This design was run with modified .lib files in place of the original ASAP7 PDK's. Gate delays, capacitances and power were changed (see the excerpt below), so these are not the results of the original ASAP7. The PDK's .lef, .gds and wire RC files are unchanged.

File: config.mk
export PLATFORM = asap7
export DESIGN_NAME = adder_pipe_n
export DESIGN_NICKNAME = d
export VERILOG_FILES = /design/src/rtl/adder_pipe_n.sv
export SDC_FILE = /design/constraint.sdc
export NUM_CORES = 1
export LEC_CHECK = 0
export BUFFER_PORTS_ARGS = -buffer_cell BUFx2_ASAP7_75t_R
export CAP_MARGIN = 15
export CORE_AREA = 1 1 14.4 14.6
export CORNER = TC
export CTS_BUF_LIST = BUFx2_ASAP7_75t_R
export DETAILED_ROUTE_END_ITERATION = 8
export DIE_AREA = 0 0 15.4 15.6
export PLACE_DENSITY_LB_ADDON = 0.15
export REMOVE_ABC_BUFFERS = 1
export SLEW_MARGIN = 20
export SYNTH_ARGS = -nofsm -noshare
export SYNTH_HDL_FRONTEND = slang
export SYNTH_SLANG_ARGS = --single-unit
export TC_NLDM_LIB_FILES = /design/modified/asap7sc7p5t_AO_RVT_TT_nldm_211120.lib /design/modified/asap7sc7p5t_INVBUF_RVT_TT_nldm_220122.lib /design/modified/asap7sc7p5t_OA_RVT_TT_nldm_211120.lib /design/modified/asap7sc7p5t_SIMPLE_RVT_TT_nldm_211120.lib /design/modified/asap7sc7p5t_SEQ_RVT_TT_nldm_220123.lib
File: constraint.sdc
# times in ps, capacitances in fF
create_clock -name clk -period 777 [get_ports clk]
set_input_delay 38.85 -clock clk [delete_from_list [all_inputs] [get_ports clk]]
set_output_delay 38.85 -clock clk [all_outputs]
set_load 2 [all_outputs]
File: src/rtl/adder_pipe_n.sv
// Pipelined add/subtract: one CHUNK-bit carry segment resolved per stage,
// valid/ready handshake on both sides with a global stall for backpressure.
module adder_pipe_n #(
    parameter int WIDTH = 17,
    parameter int CHUNK = 8,
    parameter int CNT_W = 16
) (
    input  logic             clk,
    input  logic             rst,
    input  logic             in_valid,
    output logic             in_ready,
    input  logic [WIDTH-1:0] a,
    input  logic [WIDTH-1:0] b,
    input  logic             cin,
    input  logic             sub,
    output logic             out_valid,
    input  logic             out_ready,
    output logic [WIDTH-1:0] sum,
    output logic             cout,
    output logic             ovf,
    output logic [CNT_W-1:0] txn_count
);
    localparam int STAGES = (WIDTH + CHUNK - 1) / CHUNK;
    localparam int LAST   = STAGES - 1;

    logic             stall;

    // *_src: what stage k consumes; *_q: what stage k holds
    logic             v_src [STAGES];
    logic [WIDTH-1:0] a_src [STAGES];
    logic [WIDTH-1:0] b_src [STAGES];
    logic [WIDTH-1:0] s_src [STAGES];
    logic             c_src [STAGES];

    logic             v_q [STAGES];
    logic [WIDTH-1:0] a_q [STAGES];
    logic [WIDTH-1:0] b_q [STAGES];
    logic [WIDTH-1:0] s_q [STAGES];
    logic             c_q [STAGES];

    assign stall    = v_q[LAST] && !out_ready;
    assign in_ready = !stall;

    // Subtraction folds into addition of ~b with inverted borrow-in.
    assign v_src[0] = in_valid;
    assign a_src[0] = a;
    assign b_src[0] = sub ? ~b : b;
    assign s_src[0] = '0;
    assign c_src[0] = sub ? ~cin : cin;

    for (genvar k = 0; k < STAGES; k++) begin : g_stage
        localparam int LO = k * CHUNK;
        localparam int HI = (LO + CHUNK > WIDTH) ? WIDTH - 1 : LO + CHUNK - 1;
        localparam int CW = HI - LO + 1;

        logic [CW:0]      part;
        logic [WIDTH-1:0] s_nxt;
        logic             v_r;
        logic             c_r;
        logic [WIDTH-1:0] a_r;
        logic [WIDTH-1:0] b_r;
        logic [WIDTH-1:0] s_r;

        always_comb begin
            part          = {1'b0, a_src[k][HI:LO]} + {1'b0, b_src[k][HI:LO]}
                          + {{CW{1'b0}}, c_src[k]};
            s_nxt         = s_src[k];
            s_nxt[HI:LO]  = part[CW-1:0];
        end

        always_ff @(posedge clk or posedge rst) begin
            if (rst) begin
                v_r <= 1'b0;
                c_r <= 1'b0;
                a_r <= '0;
                b_r <= '0;
                s_r <= '0;
            end else if (!stall) begin
                v_r <= v_src[k];
                c_r <= part[CW];
                a_r <= a_src[k];
                b_r <= b_src[k];
                s_r <= s_nxt;
            end
        end

        assign v_q[k] = v_r;
        assign c_q[k] = c_r;
        assign a_q[k] = a_r;
        assign b_q[k] = b_r;
        assign s_q[k] = s_r;
    end

    for (genvar k = 1; k < STAGES; k++) begin : g_link
        assign v_src[k] = v_q[k-1];
        assign a_src[k] = a_q[k-1];
        assign b_src[k] = b_q[k-1];
        assign s_src[k] = s_q[k-1];
        assign c_src[k] = c_q[k-1];
    end

    assign out_valid = v_q[LAST];
    assign sum       = s_q[LAST];
    assign cout      = c_q[LAST];
    assign ovf       = (a_q[LAST][WIDTH-1] == b_q[LAST][WIDTH-1])
                    && (s_q[LAST][WIDTH-1] != a_q[LAST][WIDTH-1]);

    always_ff @(posedge clk or posedge rst) begin
        if (rst) begin
            txn_count <= '0;
        end else if (out_valid && out_ready) begin
            txn_count <= txn_count + CNT_W'(1);
        end
    end

endmodule

File: asap7_excerpts/config.mk
# From asap7/config.mk (excerpt)
# A value set with ?= is a default, which the design's own settings replace.
export DONT_USE_CELLS          = *x1p*_ASAP7* *xp*_ASAP7*
export DONT_USE_CELLS          += SDF* ICG*
export IO_PLACER_H             ?= M4
export IO_PLACER_V             ?= M5
export PLACE_DENSITY ?= 0.60
export MIN_ROUTING_LAYER       ?= M2
export MIN_CLK_ROUTING_LAYER   ?= M4
export MAX_ROUTING_LAYER       ?= M7
File: asap7_excerpts/tech.lef
# From asap7/lef/asap7_tech_1x_201209.lef (excerpt)
LAYER M1
  TYPE ROUTING ;
  DIRECTION VERTICAL ;
  PITCH 0.036 ;
  WIDTH 0.018 ;
END M1
LAYER M2
  TYPE ROUTING ;
  DIRECTION HORIZONTAL ;
  WIDTH 0.018 ;
  PITCH 0.045 0.036 ;
END M2
LAYER M3
  TYPE ROUTING ;
  DIRECTION VERTICAL ;
  PITCH 0.036 ;
  WIDTH 0.018 ;
END M3
LAYER M4
  TYPE ROUTING ;
  DIRECTION HORIZONTAL ;
  PITCH 0.048 ;
  WIDTH 0.024 ;
END M4
LAYER M5
  TYPE ROUTING ;
  DIRECTION VERTICAL ;
  PITCH 0.048 ;
  WIDTH 0.024 ;
END M5
LAYER M6
  TYPE ROUTING ;
  DIRECTION HORIZONTAL ;
  PITCH 0.064 ;
  WIDTH 0.032 ;
END M6
LAYER M7
  TYPE ROUTING ;
  DIRECTION VERTICAL ;
  PITCH 0.064 ;
  WIDTH 0.032 ;
  TYPE ROUTING ;
  DIRECTION VERTICAL ;
END M7
# From asap7/lef/asap7sc7p5t_28_R_1x_220121a.lef (excerpt)
SITE asap7sc7p5t
  CLASS CORE ;
  SIZE 0.054 BY 0.270 ;
END asap7sc7p5t
File: asap7_excerpts/setRC.tcl
# From asap7/setRC.tcl (excerpt)
# kohm/um and fF/um, for estimates until the routed wires are extracted.
set_layer_rc -layer M2 -resistance 4.62311E-02 -capacitance 1.84542E-01
set_layer_rc -layer M3 -resistance 3.63251E-02 -capacitance 1.53955E-01
set_layer_rc -layer M4 -resistance 2.03083E-02 -capacitance 1.89434E-01
set_layer_rc -layer M5 -resistance 1.93005E-02 -capacitance 1.71593E-01
set_layer_rc -layer M6 -resistance 1.18619E-02 -capacitance 1.76146E-01
set_layer_rc -layer M7 -resistance 1.25311E-02 -capacitance 1.47030E-01
set_wire_rc -signal -resistance 3.23151E-02 -capacitance 1.73323E-01
set_wire_rc -clock -resistance 5.13971E-02 -capacitance 1.44549E-01
File: asap7_excerpts/modified/cells.lib
/* modified .lib: these are not the original PDK's values */
/* Excerpt of the modified library that the flow read. It holds, for a selection of cell families,
   the type with the most total area after synthesis of the first run. Some cells of the worst setup
   path after layout of the first run are included. Delay tables are given for some arcs of that
   path, cut to the rows and columns near its slews and loads. Where several tables fit an arc's
   edges, the slowest sets its delay; tables that set no delay on this path are left out. The other
   tables are samples, cut to their first index points. Units and nominal conditions, the same in
   each file, are given once. Other cells, attributes and tables are omitted. */
/* /design/modified/asap7sc7p5t_AO_RVT_TT_nldm_211120.lib (modified) */
library (asap7sc7p5t_AO_RVT_TT_nldm_211120) {
  delay_model : table_lookup;
  capacitive_load_unit (1,ff);
  leakage_power_unit : "1pW";
  time_unit : "1ps";
  voltage_unit : "1V";
  input_threshold_pct_fall : 50;
  input_threshold_pct_rise : 50;
  nom_voltage : 0.7;
  output_threshold_pct_fall : 50;
  output_threshold_pct_rise : 50;
  slew_lower_threshold_pct_fall : 10;
  slew_lower_threshold_pct_rise : 10;
  slew_upper_threshold_pct_fall : 90;
  slew_upper_threshold_pct_rise : 90;
  lu_table_template (delay_template_7x7_x1) {
    variable_1 : input_net_transition;
    variable_2 : total_output_net_capacitance;
  }
  cell (AO21x1_ASAP7_75t_R) {
    area : 0.08748;
    leakage_power () {
      value : 135.893;
    }
    pin (Y) {
      direction : output;
      function : "(A1 * A2) + (B)";
      max_capacitance : 46.08;
      timing () {
        related_pin : "A1";
        timing_sense : positive_unate;
        timing_type : combinational;
        cell_rise (delay_template_7x7_x1) {
          index_1 ("5, 10");
          index_2 ("0.72, 1.44");
          values ( \
            "19.5211, 23.3525", \
            "20.8182, 24.6478" \
          );
        }
      }
    }
    pin (A1) {
      direction : input;
      capacitance : 0.478181;
    }
    pin (A2) {
      direction : input;
      capacitance : 0.490217;
    }
    pin (B) {
      direction : input;
      capacitance : 0.490834;
    }
  }
}
/* /design/modified/asap7sc7p5t_INVBUF_RVT_TT_nldm_220122.lib (modified) */
library (asap7sc7p5t_INVBUF_RVT_TT_nldm_211120) {
  lu_table_template (delay_template_7x7_x1) {
    variable_1 : input_net_transition;
    variable_2 : total_output_net_capacitance;
  }
  cell (BUFx2_ASAP7_75t_R) {
    area : 0.0729;
    leakage_power () {
      value : 226.467;
    }
    pin (Y) {
      direction : output;
      function : "A";
      max_capacitance : 92.16;
      timing () {
        related_pin : "A";
        timing_sense : positive_unate;
        timing_type : combinational;
        cell_rise (delay_template_7x7_x1) {
          index_1 ("5, 10, 20");
          index_2 ("1.44, 2.88");
          values ( \
            "17.1391, 20.4947", \
            "18.9382, 22.2233", \
            "22.2077, 25.515" \
          );
        }
      }
    }
    pin (A) {
      direction : input;
      capacitance : 0.379338;
    }
  }
  cell (INVx1_ASAP7_75t_R) {
    area : 0.04374;
    leakage_power () {
      value : 52.182;
    }
    pin (Y) {
      direction : output;
      function : "!A";
      max_capacitance : 46.08;
      timing () {
        related_pin : "A";
        timing_sense : negative_unate;
        timing_type : combinational;
        cell_rise (delay_template_7x7_x1) {
          index_1 ("10, 20, 40, 80, 160");
          index_2 ("0.72, 1.44, 2.88");
          values ( \
            "13.832, 18.4693, 27.5275", \
            "18.4332, 24.2771, 33.6517", \
            "24.9469, 32.9108, 44.8954", \
            "33.5232, 44.716, 61.5977", \
            "45.4187, 60.9045, 84.367" \
          );
        }
      }
    }
    pin (A) {
      direction : input;
      capacitance : 0.551736;
    }
  }
}
/* /design/modified/asap7sc7p5t_OA_RVT_TT_nldm_211120.lib (modified) */
library (asap7sc7p5t_OA_RVT_TT_nldm_211120) {
  lu_table_template (delay_template_7x7_x1) {
    variable_1 : input_net_transition;
    variable_2 : total_output_net_capacitance;
  }
  power_lut_template (power_template_7x7_x1) {
    variable_1 : input_transition_time;
    variable_2 : total_output_net_capacitance;
  }
  cell (OA21x2_ASAP7_75t_R) {
    area : 0.10206;
    leakage_power () {
      value : 224.056;
    }
    pin (Y) {
      direction : output;
      function : "(A1 * B) + (A2 * B)";
      max_capacitance : 92.16;
      timing () {
        related_pin : "A2";
        timing_sense : positive_unate;
        timing_type : combinational;
        cell_rise (delay_template_7x7_x1) {
          index_1 ("5, 10, 20");
          index_2 ("1.44, 2.88");
          values ( \
            "17.6203, 20.7787", \
            "18.8847, 22.0441", \
            "21.5701, 24.7585" \
          );
        }
      }
      internal_power () {
        related_pin : "B";
        when : "(!A1 * A2)";
        rise_power (power_template_7x7_x1) {
          index_1 ("5, 10");
          index_2 ("1.44, 2.88, 5.76");
          values ( \
            "0.154469, 0.161933, 0.169507", \
            "0.151176, 0.158415, 0.166182" \
          );
        }
      }
    }
    pin (A1) {
      direction : input;
      capacitance : 0.465935;
    }
    pin (A2) {
      direction : input;
      capacitance : 0.491308;
    }
    pin (B) {
      direction : input;
      capacitance : 0.481029;
    }
  }
}
/* /design/modified/asap7sc7p5t_SIMPLE_RVT_TT_nldm_211120.lib (modified) */
library (asap7sc7p5t_SIMPLE_RVT_TT_nldm_211120) {
  lu_table_template (delay_template_7x7_x1) {
    variable_1 : input_net_transition;
    variable_2 : total_output_net_capacitance;
  }
  power_lut_template (power_template_7x7_x1) {
    variable_1 : input_transition_time;
    variable_2 : total_output_net_capacitance;
  }
  cell (AND2x2_ASAP7_75t_R) {
    area : 0.08748;
    leakage_power () {
      value : 133.31;
    }
    pin (Y) {
      direction : output;
      function : "(A * B)";
      max_capacitance : 92.16;
      timing () {
        related_pin : "A";
        timing_sense : positive_unate;
        timing_type : combinational;
        cell_rise (delay_template_7x7_x1) {
          index_1 ("5, 10");
          index_2 ("1.44, 2.88, 5.76");
          values ( \
            "22.9573, 27.1906, 34.5455", \
            "24.3883, 28.6088, 35.9921" \
          );
        }
      }
    }
    pin (A) {
      direction : input;
      capacitance : 0.372161;
    }
    pin (B) {
      direction : input;
      capacitance : 0.405268;
    }
  }
  cell (FAx1_ASAP7_75t_R) {
    area : 0.20412;
    pin (CON) {
      direction : output;
      function : "(!A * !B) + (!A * !CI) + (!B * !CI)";
      max_capacitance : 46.08;
      timing () {
        related_pin : "B";
        timing_sense : negative_unate;
        timing_type : combinational;
        when : "(A * !CI)";
        cell_fall (delay_template_7x7_x1) {
          index_1 ("20, 40, 80");
          index_2 ("0.72, 1.44, 2.88");
          values ( \
            "31.7313, 38.4039, 51.4563", \
            "40.5212, 48.1303, 61.4301", \
            "52.7467, 62.9602, 80.1364" \
          );
        }
      }
      timing () {
        related_pin : "CI";
        timing_sense : negative_unate;
        timing_type : combinational;
        when : "(A * !B)";
        cell_fall (delay_template_7x7_x1) {
          index_1 ("20, 40, 80, 160");
          index_2 ("0.72, 1.44, 2.88");
          values ( \
            "29.2722, 35.9586, 49.1197", \
            "37.8845, 46.0023, 59.1539", \
            "49.4862, 60.06, 77.5831", \
            "64.0476, 78.5436, 101.658" \
          );
        }
      }
    }
    pin (SN) {
      direction : output;
      function : "(A * B * !CI) + (A * !B * CI) + (!A * B * CI) + (!A * !B * !CI)";
      max_capacitance : 46.08;
    }
    pin (A) {
      direction : input;
      capacitance : 1.84523;
    }
    pin (B) {
      direction : input;
      capacitance : 2.01668;
    }
    pin (CI) {
      direction : input;
      capacitance : 1.5094;
    }
  }
  cell (MAJx2_ASAP7_75t_R) {
    area : 0.13122;
    leakage_power () {
      value : 291.029;
    }
    pin (Y) {
      direction : output;
      function : "(A * B) + (A * C) + (B * C)";
      max_capacitance : 92.16;
      timing () {
        related_pin : "C";
        timing_sense : positive_unate;
        timing_type : combinational;
        when : "(!A * B)";
        cell_fall (delay_template_7x7_x1) {
          index_1 ("10, 20, 40, 80");
          index_2 ("1.44, 2.88, 5.76");
          values ( \
            "44.5275, 50.0388, 59.1122", \
            "48.9895, 54.5022, 63.5746", \
            "57.0738, 62.569, 71.6694", \
            "69.1937, 74.9434, 84.4177" \
          );
        }
      }
    }
    pin (A) {
      direction : input;
      capacitance : 0.603594;
    }
    pin (B) {
      direction : input;
      capacitance : 1.13899;
    }
    pin (C) {
      direction : input;
      capacitance : 0.9686;
    }
  }
  cell (NAND2x1_ASAP7_75t_R) {
    area : 0.08748;
    leakage_power () {
      value : 124.08;
    }
    pin (Y) {
      direction : output;
      function : "(!A) + (!B)";
      max_capacitance : 46.08;
      timing () {
        related_pin : "A";
        timing_sense : negative_unate;
        timing_type : combinational;
        cell_rise (delay_template_7x7_x1) {
          index_1 ("5, 10, 20");
          index_2 ("0.72, 1.44, 2.88");
          values ( \
            "14.6317, 18.8112, 26.9631", \
            "17.0504, 21.3671, 29.4918", \
            "22.2085, 26.4438, 34.6692" \
          );
        }
      }
    }
    pin (A) {
      direction : input;
      capacitance : 0.881263;
    }
    pin (B) {
      direction : input;
      capacitance : 0.881395;
    }
  }
  cell (NOR2x1_ASAP7_75t_R) {
    area : 0.08748;
    leakage_power () {
      value : 130.48;
    }
    pin (Y) {
      direction : output;
      function : "(!A * !B)";
      max_capacitance : 46.08;
      timing () {
        related_pin : "A";
        timing_sense : negative_unate;
        timing_type : combinational;
        cell_rise (delay_template_7x7_x1) {
          index_1 ("5, 10, 20");
          index_2 ("0.72, 1.44");
          values ( \
            "12.155, 15.8294", \
            "14.1242, 17.8276", \
            "17.2507, 21.3716" \
          );
        }
      }
    }
    pin (A) {
      direction : input;
      capacitance : 0.690938;
    }
    pin (B) {
      direction : input;
      capacitance : 0.701854;
    }
  }
  cell (OR3x1_ASAP7_75t_R) {
    area : 0.08748;
    leakage_power () {
      value : 114.592;
    }
    pin (Y) {
      direction : output;
      function : "(A) + (B) + (C)";
      max_capacitance : 46.08;
      timing () {
        related_pin : "A";
        timing_sense : positive_unate;
        timing_type : combinational;
        cell_rise (delay_template_7x7_x1) {
          index_1 ("5, 10");
          index_2 ("0.72, 1.44, 2.88");
          values ( \
            "19.1588, 23.5656, 31.9402", \
            "21.5718, 25.9703, 34.3581" \
          );
        }
      }
    }
    pin (A) {
      direction : input;
      capacitance : 0.455462;
    }
    pin (B) {
      direction : input;
      capacitance : 0.425858;
    }
    pin (C) {
      direction : input;
      capacitance : 0.426078;
    }
  }
  cell (TIEHIx1_ASAP7_75t_R) {
    area : 0.04374;
    leakage_power () {
      value : 1.15742;
    }
    pin (H) {
      direction : output;
      function : "1";
    }
  }
  cell (XNOR2x2_ASAP7_75t_R) {
    area : 0.16038;
    leakage_power () {
      value : 215.249;
    }
    pin (Y) {
      direction : output;
      function : "(A * B) + (!A * !B)";
      max_capacitance : 92.16;
      timing () {
        related_pin : "A";
        timing_sense : negative_unate;
        timing_type : combinational;
        when : "!B";
        cell_rise (delay_template_7x7_x1) {
          index_1 ("10, 20");
          index_2 ("1.44, 2.88");
          values ( \
            "29.065, 32.2418", \
            "31.4974, 34.6709" \
          );
        }
      }
      internal_power () {
        related_pin : "B";
        when : "!A";
        rise_power (power_template_7x7_x1) {
          index_1 ("5, 10, 20");
          index_2 ("1.44, 2.88");
          values ( \
            "0.377062, 0.383097", \
            "0.374014, 0.379799", \
            "0.369525, 0.37531" \
          );
        }
      }
    }
    pin (A) {
      direction : input;
      capacitance : 0.904569;
    }
    pin (B) {
      direction : input;
      capacitance : 0.874524;
    }
  }
}
/* /design/modified/asap7sc7p5t_SEQ_RVT_TT_nldm_220123.lib (modified) */
library (asap7sc7p5t_SEQ_RVT_TT_nldm_220123) {
  lu_table_template (delay_template_7x7) {
    variable_1 : input_net_transition;
    variable_2 : total_output_net_capacitance;
  }
  power_lut_template (passive_power_template_7x1) {
    variable_1 : input_transition_time;
  }
  cell (DFFASRHQNx1_ASAP7_75t_R) {
    area : 0.37908;
    leakage_power () {
      value : 441.489;
    }
    pin (QN) {
      direction : output;
      function : "IQN";
      max_capacitance : 46.08;
      timing () {
        related_pin : "CLK";
        timing_sense : non_unate;
        timing_type : rising_edge;
        cell_fall (delay_template_7x7) {
          index_1 ("20, 40");
          index_2 ("0.72, 1.44, 2.88, 5.76");
          values ( \
            "54.5159, 60.0561, 68.6909, 81.4508", \
            "59.891, 65.4378, 74.0752, 86.8389" \
          );
        }
      }
    }
    pin (CLK) {
      direction : input;
      capacitance : 0.337916;
      internal_power () {
        when : "(!D * !RESETN * !SETN * !QN)";
        rise_power (passive_power_template_7x1) {
          index_1 ("5, 10, 20");
          values ( \
            "0.259004, 0.256185, 0.251451" \
          );
        }
      }
    }
    pin (D) {
      direction : input;
      capacitance : 0.410026;
    }
    pin (RESETN) {
      direction : input;
      capacitance : 0.540047;
    }
    pin (SETN) {
      direction : input;
      capacitance : 0.787999;
    }
    ff (IQN,IQNN) {
      clear : "!SETN";
      clocked_on : "CLK";
      next_state : "!D";
      preset : "!RESETN";
    }
  }
}
(results with the modified .lib)
======== Word level (Yosys, flattened, before mapping) ========
Index checks and enable logic that the tools add are counted.
storage, ports and cells
  flip-flop bits (word level) ............. 165
  logic and storage cells ................. 34
  output and inout bits ................... 37
operators by class
  reductions and logical operators ........ 5
  bitwise logic cells ..................... 2
  add/subtract/negate cells ............... 7
  equality and inequality tests ........... 2
  mux-type cells .......................... 2
operators with widths
  kind                                                              count
  8-bit by 8-bit adder with 9-bit output                            2
  9-bit by 1-bit adder with 9-bit output                            2
  17-bit two-way mux                                                1
  17-bit NOT                                                        1
  16-bit by 1-bit adder with 16-bit output (second input constant)  1
  1-bit logical AND                                                 3
  1-bit by 1-bit adder with 2-bit output                            1
  2-bit by 1-bit adder with 2-bit output                            1
  1-bit zero test                                                   2
  1-bit equality test                                               1
  1-bit two-way mux                                                 1
  1-bit != test                                                     1
  1-bit NOT                                                         1

======== Longest topological paths before layout ========
Gate-level depths: netlist of the first run.
  depth in word-level cells ............... 4
  depth in mapped cells ................... 13

======== Least setup slack after synthesis of the first run ========
Ideal clock, no wire load.
  path kind ............................... register to register
  start point ............................. register g_stage[0].c_r
  end point ............................... register g_stage[1].s_r[15]
  setup slack ............................. 216.8 ps
  arrival time ............................ 542.6 ps
  data required time ...................... 759.4 ps
  cell stages (with the launch flop) ...... 13
  path through ............................ DFFASRHQNx1 INVx1 FAx1 INVx1 FAx1 INVx1 FAx1 MAJx2 MAJx2 MAJx2 MAJx2 XNOR2x2 OA21x2
between the ends
  word-level cells in the longest chain between the ends .. 1
ends and longest elaborated chain
  element                                 RTL line  source
  from (decl)                             59        logic c_r;
  from (signal assigned)                  80        c_r <= part[CW];
  9-bit by 1-bit adder with 9-bit output  66        + {{CW{1'b0}}, c_src[k]};
  to (signal assigned)                    83        s_r <= s_nxt;
  to (decl)                               62        logic [WIDTH-1:0] s_r;
Every way passes these cells.
A chain may end at the register's enable or synchronous reset.

======== Worst setup path after layout of the first run ========
Ends and elaborated chain as after synthesis.

======== Use of the excerpt's cells after synthesis of the first run ========
instances and area
  library cell                   count  area (um2)
  DFFASRHQNx1                    85     32.222
  XNOR2x2                        28     4.491
  OA21x2                         40     4.082
  NAND2x1                        36     3.149
  INVx1                          63     2.756
  AO21x1                         28     2.449
  AND2x2                         27     2.362
  BUFx2                          28     2.041
  NOR2x1                         23     2.012
  MAJx2                          11     1.443
  FAx1                           6      1.225
  OR3x1                          10     0.875
  TIEHIx1                        1      0.044
  types not in the excerpt (22)  81     10.818
  total                          467    69.969

======== Slew, load and delay along the final worst setup path of the first run ========
Extracted parasitics: loads include the wires, and delays are computed at the effective capacitance, not at the whole load.
launch
  path kind ............................... register to register
  launch clock arrival .................... 57.8 ps
arc by arc
  library cell  arc      edges       input wire delay (ps)  slew at the input (ps)  fanout  load (fF)  arc delay (ps)
  DFFASRHQNx1   CLK->QN  rise->fall  0.0                    30.7                    2       1.59       63.8
  INVx1         A->Y     fall->rise  0.2                    27.6                    1       2.05       31.9
  FAx1          B->CON   rise->fall  0.0                    39.5                    1       0.82       41.3
  INVx1         A->Y     fall->rise  0.1                    44.5                    1       1.54       35.1
  FAx1          CI->CON  rise->fall  0.1                    40.1                    2       1.99       51.0
  INVx1         A->Y     fall->rise  0.2                    64.4                    1       1.62       41.9
  FAx1          CI->CON  rise->fall  0.1                    48.6                    2       2.19       56.2
  MAJx2         C->Y     fall->fall  0.3                    70.5                    1       1.08       64.9
  MAJx2         C->Y     fall->fall  0.1                    17.9                    2       1.95       50.0
  MAJx2         C->Y     fall->fall  0.1                    22.9                    1       1.12       48.9
  MAJx2         C->Y     fall->fall  0.1                    18.0                    1       0.97       46.3
  XNOR2x2       A->Y     fall->rise  0.1                    17.2                    1       0.54       28.8
  OA21x2        A2->Y    rise->rise  0.0                    8.3                     1       0.53       16.4
at the end point
  arrival time ............................ 635.9 ps
  data required time ...................... 820.5 ps
  setup slack ............................. 184.7 ps

(results with the modified .lib)
==> results_dict.tcl, run 1 <==
set metrics [dict create \
    status "completed" \
    r2r_end "g_stage[1].s_r[15]" \
    nNetsFinal 668 \
    slowest_delay_ps 65 \
    cts_tree "built" \
    critPathBufInv 3 \
    io_pins 77 \
    ff2ff_path_depth 12 \
    via_per_inst 5.97 \
    num_antenna_cells 0 \
    design.die.area_um2 240 \
    first_iter_violations 98 \
    die_w_um 15.4 \
    cts-root-buf "BUFx2" \
    grt_overflow 0 \
    start_util_pct 38.9 \
    critPathArrivalTime_ps 636 \
    period_needed_ps 592 \
    routabilityCongestion 0.528 \
    crit_path_end_kind "register" \
    p_int_uw 294 \
    r2r_setup_slack_ps 185 \
    clockPowerShare_pct 10.3 \
    worstPathMaxFanout 2 \
    setup_violations 0 \
    grt_pass1_wl_um 2000 \
    p_per_area_nw_per_um2 5510 \
    die_h_um 15.6 \
    startpoint_type "register" \
    synth_cell_types 35 \
    cp_slowest_cell "MAJx2" \
    p_leak_uw 0.0665 \
    ys_seq_area_share_pct 46.1 \
    first_pass_iters 4 \
    drive_above_1_share_pct 40.2 \
    dp_hpwl_um 839 \
    seqPwrFrac_pct 48.1 \
    vias 4338 \
    post_cts_resized 0 \
    r2r-start "g_stage[0].c_r" \
    hp-class "in -> async" \
    htree_levels 3 \
    ir_drop_v 0.000971 \
    fin_crit_sh_pct 76.2 \
    sw_frac_of_total_pct 35.2 \
    finalMaxSlewViolations 0 \
    clock_path_buffers 2 \
    wl_per_cell_um 1.63 \
    synth.avg_cell_area_um2 0.150 \
    cp_common_cell "MAJx2" \
    ant_nets 0 \
    grt_pass1_vias 4311 \
    yosysWarnings 1 \
    tns_ps 0 \
    hold_violations 0 \
    fp.coreArea_um2 180 \
    clock_latency_ps 60 \
    drt_wl_total_um 1180 \
    rsz0062_at_grt "no" \
    worst_pin_slew_ps 125 \
    cts_setup_buffers 0 \
    critical_path_class "reg -> reg" \
    final_common_cell "BUFx2" \
    cp.required_ps 821 \
    grt_max_degree 86 \
    grtUsageTotal_pct 6.32 \
    layout_common_cells "BUFx2 (97), DFFASRHQNx1 (85), TIEHIx1 (85)" \
    crit_chain "INVx1 > FAx1 > INVx1 > FAx1 > INVx1 > FAx1 > MAJx2 > MAJx2 > MAJx2 > MAJx2 > XNOR2x2 > OA21x2" \
    nFillCells 951 \
    comb_power_share_pct 41.6 \
    clock_sinks 85 \
    netlist_instances 467 \
    p_switching_uw 160 \
    numCtsBuffers 9 \
    max_freq_mhz 1690 \
    syn_area_um2 70.0 \
    place_inst 701 \
    clk_pin_slew_ps 32 \
    final_cell_count_no_fill 727 \
    drc 0 \
    maxCapViolCount 0 \
    clock_skew_ps 5.07 \
    io_buffers 76 \
    ys_ff_latch 85 \
    area_growth_pct 17.7 \
    slew_headroom_pct 60.8 \
    num_rows 50 \
    cp_top_family "adder cells" \
]
power groups by stage:
stage	clock network, uW	logic (uW)	registers [uW]
global route	52.6	202	221
finish	46.6	189	218
global placement	0	188	222
CTS	48.7	192	218
floorplan	0	157	219
detailed placement	0	190	223
cell type report:
| class | instances | area (um^2) | share of cell area (%) |
|---|---|---|---|
| clock buffer | 11 | 0.802 | 0.974 |
| clock inverter | 5 | 0.306 | 0.372 |
| inverter | 64 | 2.89 | 3.51 |
| multi-input combinational | 288 | 32.8 | 39.8 |
| sequential | 85 | 32.2 | 39.1 |
| tap | 100 | 2.92 | 3.54 |
| tie | 85 | 3.72 | 4.52 |
| timing repair buffer | 89 | 6.71 | 8.15 |
synth_stat cells:
library cell | number | area [um^2]
OR2x2 | 5 | 0.437
INVx2 | 1 | 0.0583
OA31x2 | 1 | 0.219
OR3x1 | 10 | 0.875
OR5x1 | 2 | 0.233
TIEHIx1 | 1 | 0.0437
OA22x2 | 1 | 0.146
AO221x1 | 4 | 0.583
AOI221x1 | 1 | 0.204
AND3x1 | 3 | 0.262
AO21x1 | 28 | 2.45
FAx1 | 6 | 1.22
AOI211x1 | 1 | 0.175
DFFASRHQNx1 | 85 | 32.2
XNOR2x1 | 2 | 0.350
MAJx2 | 11 | 1.44
OAI21x1 | 4 | 0.467
INVx1 | 63 | 2.76
NOR2x1 | 23 | 2.01
NAND2x1 | 36 | 3.15
AOI21x1 | 14 | 1.63
OA222x2 | 1 | 0.175
AND2x4 | 1 | 0.146
AOI22x1 | 1 | 0.146
NAND3x1 | 2 | 0.321
BUFx3 | 1 | 0.0875
AND2x2 | 27 | 2.36
BUFx2 | 28 | 2.04
AO32x1 | 1 | 0.117
OR4x1 | 4 | 0.408
OA211x2 | 7 | 0.816
OAI22x1 | 1 | 0.146
XNOR2x2 | 28 | 4.49
XOR2x2 | 23 | 3.69
OA21x2 | 40 | 4.08
flip-flops by register name, indices dropped and copies added (netlist names):
register,cells
g_stage.b_r,11
g_stage.v_r,2
sum,17
out_valid,1
g_stage.c_r,2
g_stage.s_r,24
g_stage.a_r,11
txn_count,16
cout,1
cells by family after synthesis:
| group | synth area share [%] |
|---|---|
| AOI/OAI and AO/OA | 16.2 |
| buffers and inverters | 7.06 |
| other | 0.0625 |
| and+or+nand+nor | 14.6 |
| DFF | 46.1 |
| xor gates and xnor gates | 12.2 |
| adders and majority gates | 3.81 |
what timing repair did:
item	CTS	global route
hold buffers	10	0
hold endpoints to repair	10	0
endpoints found under the setup margin	0	0
tightest hold or removal path, delay by kind of cell:
kind | cells | cell delay (ps)
buf+inv | 3 | 66
routing by layer:
metal / up-vias / GRT usage [%] / routed length [um]
M2: 2466 / 13.8 / 490
M6: 0 / 0 / 0
M3: 128 / 12.8 / 588
M7: - / 0 / 0
M4: 52 / 1.53 / 54
M1: 1692 / - / -
M5: 0 / 2.78 / 51
worst max-delay path by stage:
stage                               from                 end  depth (start not counted)
after floorplan                out_valid      g_stage[0].c_r                          4
after global routing      g_stage[0].c_r  g_stage[1].s_r[15]                         12
after global placement    g_stage[0].c_r  g_stage[1].s_r[15]                         12
after CTS                 g_stage[0].c_r  g_stage[1].s_r[15]                         12
after detailed placement  g_stage[0].c_r  g_stage[1].s_r[15]                         12
final                     g_stage[0].c_r  g_stage[1].s_r[15]                         12
through the flow:
| stage | hold WS (ps) | setup slack, ps | util (%) | instance area (um^2) | total power [uW] |
|---|---|---|---|---|---|
| 4_1_cts | 9.94 | 181 | 45.7 | 82.3 | 459 |
| 3_5_place_dp | 54.2 | 188 | 44.7 | 80.5 | 413 |
| 6_report | 11.1 | 185 | 45.7 | 82.3 | 453 |
| 2_1_floorplan | 49.4 | -98.9 | - | 71.5 | 375 |
| 5_1_grt | 3.76 | 156 | 45.7 | 82.3 | 476 |
| 3_3_place_gp | 54.3 | 200 | 44.7 | 80.5 | 410 |
Note: power is estimated with default switching activity, not from simulation.
==> run 2, diff against run 1 <==
- clock period: 777 -> 580 ps (I/O delays scaled with it)
(results with the modified .lib)
==> run 2 against run 1 <==
Against the previous run:
- hold slack worse by 3.7 ps
- count of clock-buffer cells in the layout shrank 2
- first-iteration DRC count decreased by 5.1%
- critical path depth stayed put
- sequential share of layout area shrank 0.77 points
- critical path type unchanged
==> results_dict.tcl, run 2 (synthesized netlist as in run 1, its figures left out) <==
set metrics [dict create \
    clock_path_buffers 2 \
    die_w_um 15.4 \
    seqCellArea_um2 32.2 \
    design.die.area_um2 240 \
    seqPwrFrac_pct 47.3 \
    clock_skew_ps 6.22 \
    clk_pin_slew_ps 37 \
    finalMaxSlewViolations 0 \
    utilization_pct 46.6 \
    grt_pass1_wl_um 2010 \
    setup_violations 0 \
    crit_chain "INVx2 > FAx1 > INVx1 > FAx1 > INVx1 > FAx1 > MAJx2 > MAJx2 > MAJx2 > MAJx2 > XNOR2x2 > OA21x2" \
    hold_violations 0 \
    drive_above_1_share_pct 42.2 \
    crit_path_end_kind "register" \
    numCtsBuffers 9 \
    cp_slowest_cell "MAJx2" \
    area_growth_pct 20.0 \
    multi_input_area_um2 32.8 \
    grt_pass1_vias 4345 \
    worst_pin_slew_ps 151 \
    first_iter_violations 93 \
    cp_top_family "adder cells" \
    cp_common_cell "MAJx2" \
    drt-m2-wl_um 507 \
    critical_path_class "reg -> reg" \
    top_register "g_stage.s_r" \
    status "completed" \
    p_leak_uw 0.0696 \
    drc 0 \
    drt_wl_total_um 1220 \
    routabilityCongestion 0.529 \
    nFillCells 937 \
    fin_crit_sh_pct 99.0 \
    p_int_uw 398 \
    slowest_delay_ps 64 \
    p_total_uw 619 \
    pre_cts_slack_ps -9.02 \
    vias 4469 \
    critPathBufInv 3 \
    layout_common_cells "BUFx2 (107), DFFASRHQNx1 (85), TIEHIx1 (85)" \
    rsz0062_at_grt "yes" \
    cts-root-buf "BUFx2" \
    critPathArrivalTime_ps 618 \
    wl_per_cell_um 1.63 \
    cts_tree "built" \
    io_buffers 76 \
    clock_sinks 85 \
    io_pins 77 \
    startpoint_type "register" \
    largest_reg_flops 24 \
    slew_headroom_pct 52.8 \
    comb_power_share_pct 42.1 \
    ir_drop_v 0.00161 \
    period_needed_ps 574 \
    num_rows 50 \
    max_freq_mhz 1740 \
    num_antenna_cells 0 \
    wl_m3_um 597 \
    clock_latency_ps 62 \
    cp.required_ps 624 \
    grt_max_degree 86 \
    p_per_area_nw_per_um2 7370 \
    start_util_pct 38.9 \
    maxCapViolCount 0 \
    fp.coreArea_um2 180 \
    via_per_inst 6.01 \
    hp-class "in -> reg" \
    dp_hpwl_um 866 \
    p_switching_uw 221 \
    wl_m4_um 57 \
    nNetsFinal 685 \
    setup_ws_ps 5.98 \
    grt_overflow 0 \
    clockPowerShare_pct 10.7 \
    grtUsageTotal_pct 6.40 \
    ant_nets 0 \
    final_common_cell "BUFx2" \
    htree_levels 3 \
    die_h_um 15.6 \
    worstPathMaxFanout 2 \
    sw_frac_of_total_pct 35.7 \
    first_pass_iters 3 \
]
## run 2: cell count changes in the layout (fill, tap and decap cells not counted), sizes merged
cell  change
BUF      +15
INV       +2
## run 2: per-layer routing
metal	vias to the layer above	track usage (%)	share of wire [%]
M1	1726	-	-
M5	0	2.90	4.4
M2	2535	14.3	42
M3	155	12.7	49
M6	0	0	0
M4	53	1.56	4.7
M7	-	0	0
## run 2: area by class of cell
type,instances,area share [%]
clock buffer,9,0.781
clock inverter,7,0.573
inverter,64,3.47
multi-input combinational,288,39.0
sequential,85,38.4
tap,100,3.47
tie,85,4.43
timing repair buffer,106,9.90
## run 2: worst paths after layout
| kind | slack, ps | start | to | depth (start not counted) |
|---|---|---|---|---|
| worst min-delay path | 7 | b[16] | g_stage[0].b_r[16] | 3 |
| worst max-delay path | 6 | g_stage[0].b_r[8] | g_stage[1].s_r[15] | 12 |
| worst max register to register | 6 | g_stage[0].b_r[8] | g_stage[1].s_r[15] | 12 |
| min in group asynchronous | 15 | rst | txn_count[9] | 4 |
| max in group asynchronous | 517 | rst | g_stage[0].b_r[14] | 4 |
| worst min register to register | 47 | g_stage[0].s_r[1] | g_stage[1].s_r[1] | 1 |
## run 2: tightest hold or removal path, cell delays in order
cell    delay (ps)
BUFx2           14
XOR2x2          24
AO21x1          21
## run 2: through the flow
stage	instances	hold slack (ps)	TNS, ps	instance area [um^2]
after global placement	703	54.3	0	80.8
after floorplan	522	39.5	-15498	71.5
final	744	7.38	0	84.0
after detailed placement	703	53.9	-9.02	80.8
after global routing	744	0.250	-14.1	84.0
after CTS	739	0.537	0	83.5
## run 2: timing repair
action,CTS,global route
endpoints found under the setup margin,1,1
hold endpoints to repair,15,4
pin swaps,4,2
hold buffers,18,4
gates resized for setup,2,0
setup buffers,2,1
## run 2: power groups by stage
stage	combinational, uW	clock (uW)	sequential [uW]
5_1_grt	277	73.4	297
2_1_floorplan	210	0	293
3_5_place_dp	256	0	299
3_3_place_gp	254	0	297
6_report	260	65.9	293
4_1_cts	262	68.0	293
==> run 3, diff against run 2 <==
- clock period: 580 -> 620 ps (I/O delays scaled with it)
(results with the modified .lib)
==> run 3 against run 2 <==
Against the previous run:
- global-route usage is 0.26 points lower
- clock power down 16%
- via count fell by 2.6%
- clock skew decreased by 1.4 ps
- largest cell class unchanged
- highest routed layer unchanged
==> results_dict.tcl, run 3 (synthesized netlist as in run 1, its figures left out) <==
set metrics [dict create \
    top_register "g_stage.s_r" \
    crit_path_end_kind "register" \
    vias 4355 \
    clockPowerShare_pct 9.7 \
    comb_power_share_pct 42.0 \
    hp-class "in -> reg" \
    drc 0 \
    cts-root-buf "BUFx2" \
    clock_sinks 85 \
    crit_path_start "g_stage[0].c_r" \
    r2r-start "g_stage[0].c_r" \
    max_freq_mhz 1710 \
    cp.required_ps 664 \
    via_per_inst 5.93 \
    grt_pass1_wl_um 1940 \
    status "completed" \
    place_inst 702 \
    io_buffers 76 \
    routabilityCongestion 0.535 \
    p_leak_uw 0.0675 \
    p_int_uw 367 \
    post_cts_resized 0 \
    cts_tree "built" \
    grt_overflow 0 \
    first_iter_violations 122 \
    maxCapViolCount 0 \
    nFillCells 959 \
    final_cell_count_no_fill 735 \
    period_needed_ps 586 \
    drt_wl_total_um 1170 \
    start_util_pct 38.9 \
    drive_above_1_share_pct 40.9 \
    first_pass_iters 3 \
    wl_per_cell_um 1.59 \
    setup.worst_path.end "g_stage[1].s_r[15]" \
    io_pins 77 \
    worst_pin_slew_ps 179 \
    htree_levels 3 \
    sw_frac_of_total_pct 35.2 \
    slew_headroom_pct 44.1 \
    seqPwrFrac_pct 48.3 \
    clk_pin_slew_ps 30 \
    design.die.area_um2 240 \
    clock_skew_ps 4.81 \
    clock_path_buffers 2 \
    p_switching_uw 199 \
    cts_setup_buffers 0 \
    fin_crit_sh_pct 94.5 \
    p_per_area_nw_per_um2 6820 \
    ir_drop_v 0.00135 \
    num_rows 50 \
    r2r_end "g_stage[1].s_r[15]" \
    num_antenna_cells 0 \
    ant_nets 0 \
    clock_latency_ps 60 \
    layout_common_cells "BUFx2 (103), DFFASRHQNx1 (85), TIEHIx1 (85)" \
    final_area_um2 82.9 \
    ff2ff_path_depth 12 \
    worstPathMaxFanout 2 \
    grt_pass1_vias 4244 \
    fp.coreArea_um2 180 \
    dp_hpwl_um 841 \
    final_common_cell "BUFx2" \
    finalMaxSlewViolations 0 \
    setup_violations 0 \
    startpoint_type "register" \
    nNetsFinal 677 \
    place_area_um2 80.6 \
    hold_violations 0 \
    die_w_um 15.4 \
    grt_max_degree 86 \
    largest_reg_flops 24 \
    critPathArrivalTime_ps 630 \
    critical_path_class "reg -> reg" \
    r2r_setup_slack_ps 34 \
    grtUsageTotal_pct 6.13 \
    numCtsBuffers 9 \
    area_growth_pct 18.5 \
    rsz0062_at_grt "no" \
    die_h_um 15.6 \
]
run 3: cell count changes in the layout (fill, tap and decap cells not counted), sizes merged:
cell | before | now
INV | 71 | 70
BUF | 115 | 107
run 3: final cells by class:
type / instances / area [um^2] / area share, %
Clock buffer: 9 / 0.656 / 0.791
Timing Repair Buffer: 98 / 7.44 / 8.96
Multi-Input combinational cell: 288 / 32.8 / 39.5
Tie cell: 85 / 3.72 / 4.48
Tap cell: 100 / 2.92 / 3.52
Inverter: 64 / 2.89 / 3.48
Clock inverter: 6 / 0.350 / 0.422
Sequential cell: 85 / 32.2 / 38.8
run 3: worst max-delay path, cell delays in order, from the launching register on:
cell	delay, ps
DFFASRHQNx1	63
INVx1	32
FAx1	40
INVx1	35
FAx1	49
INVx1	41
FAx1	55
MAJx2	65
MAJx2	51
MAJx2	49
MAJx2	46
XNOR2x2	29
OA21x2	16
run 3: per-stage QoR:
stage                     total power [uW]  hold slack, ps  setup slack (ps)  setup TNS [ps]  utilization (%)
after floorplan                        470            41.5              -256          -13060                -
after global placement                 515            54.3              43.5               0             44.8
after detailed placement               517            54.2              34.1               0             44.8
after CTS                              572            1.15              27.2               0             45.7
after global routing                   593           0.241              5.95               0             46.1
final                                  566            9.05              33.9               0             46.1
run 3: power groups by stage:
stage	registers (uW)	logic (uW)	clock network [uW]
6_report	273	237	55.1
4_1_cts	273	241	58.3
2_1_floorplan	274	196	0
5_1_grt	277	253	62.9
3_5_place_dp	279	239	0
3_3_place_gp	278	237	0
run 3: repair_timing:
action,in CTS,in global routing
hold buffers,10,8
endpoints found under the setup margin,0,0
hold endpoints to repair,10,17
run 3: routing by layer:
metal  track usage, %  vias up  wire length [um]
M1                  -     1710                 -
M7                  0        -                 0
M4               1.59       50                62
M6                  0        0                 0
M5               3.00        0                59
M2               13.2     2442               474
M3               12.3      153               574
run 3: worst min path at each step:
stage / startpoint / to / slack, ps / depth (start not counted)
final: a[15] / g_stage[0].a_r[15] / 9 / 3
after global routing: a[15] / g_stage[0].a_r[15] / 0.2 / 3
after CTS: in_valid / g_stage[0].v_r / 1 / 3
after detailed placement: g_stage[0].s_r[1] / g_stage[1].s_r[1] / 54 / 1
after global placement: g_stage[0].s_r[1] / g_stage[1].s_r[1] / 54 / 1
after floorplan: a[8] / g_stage[0].a_r[8] / 42 / 1
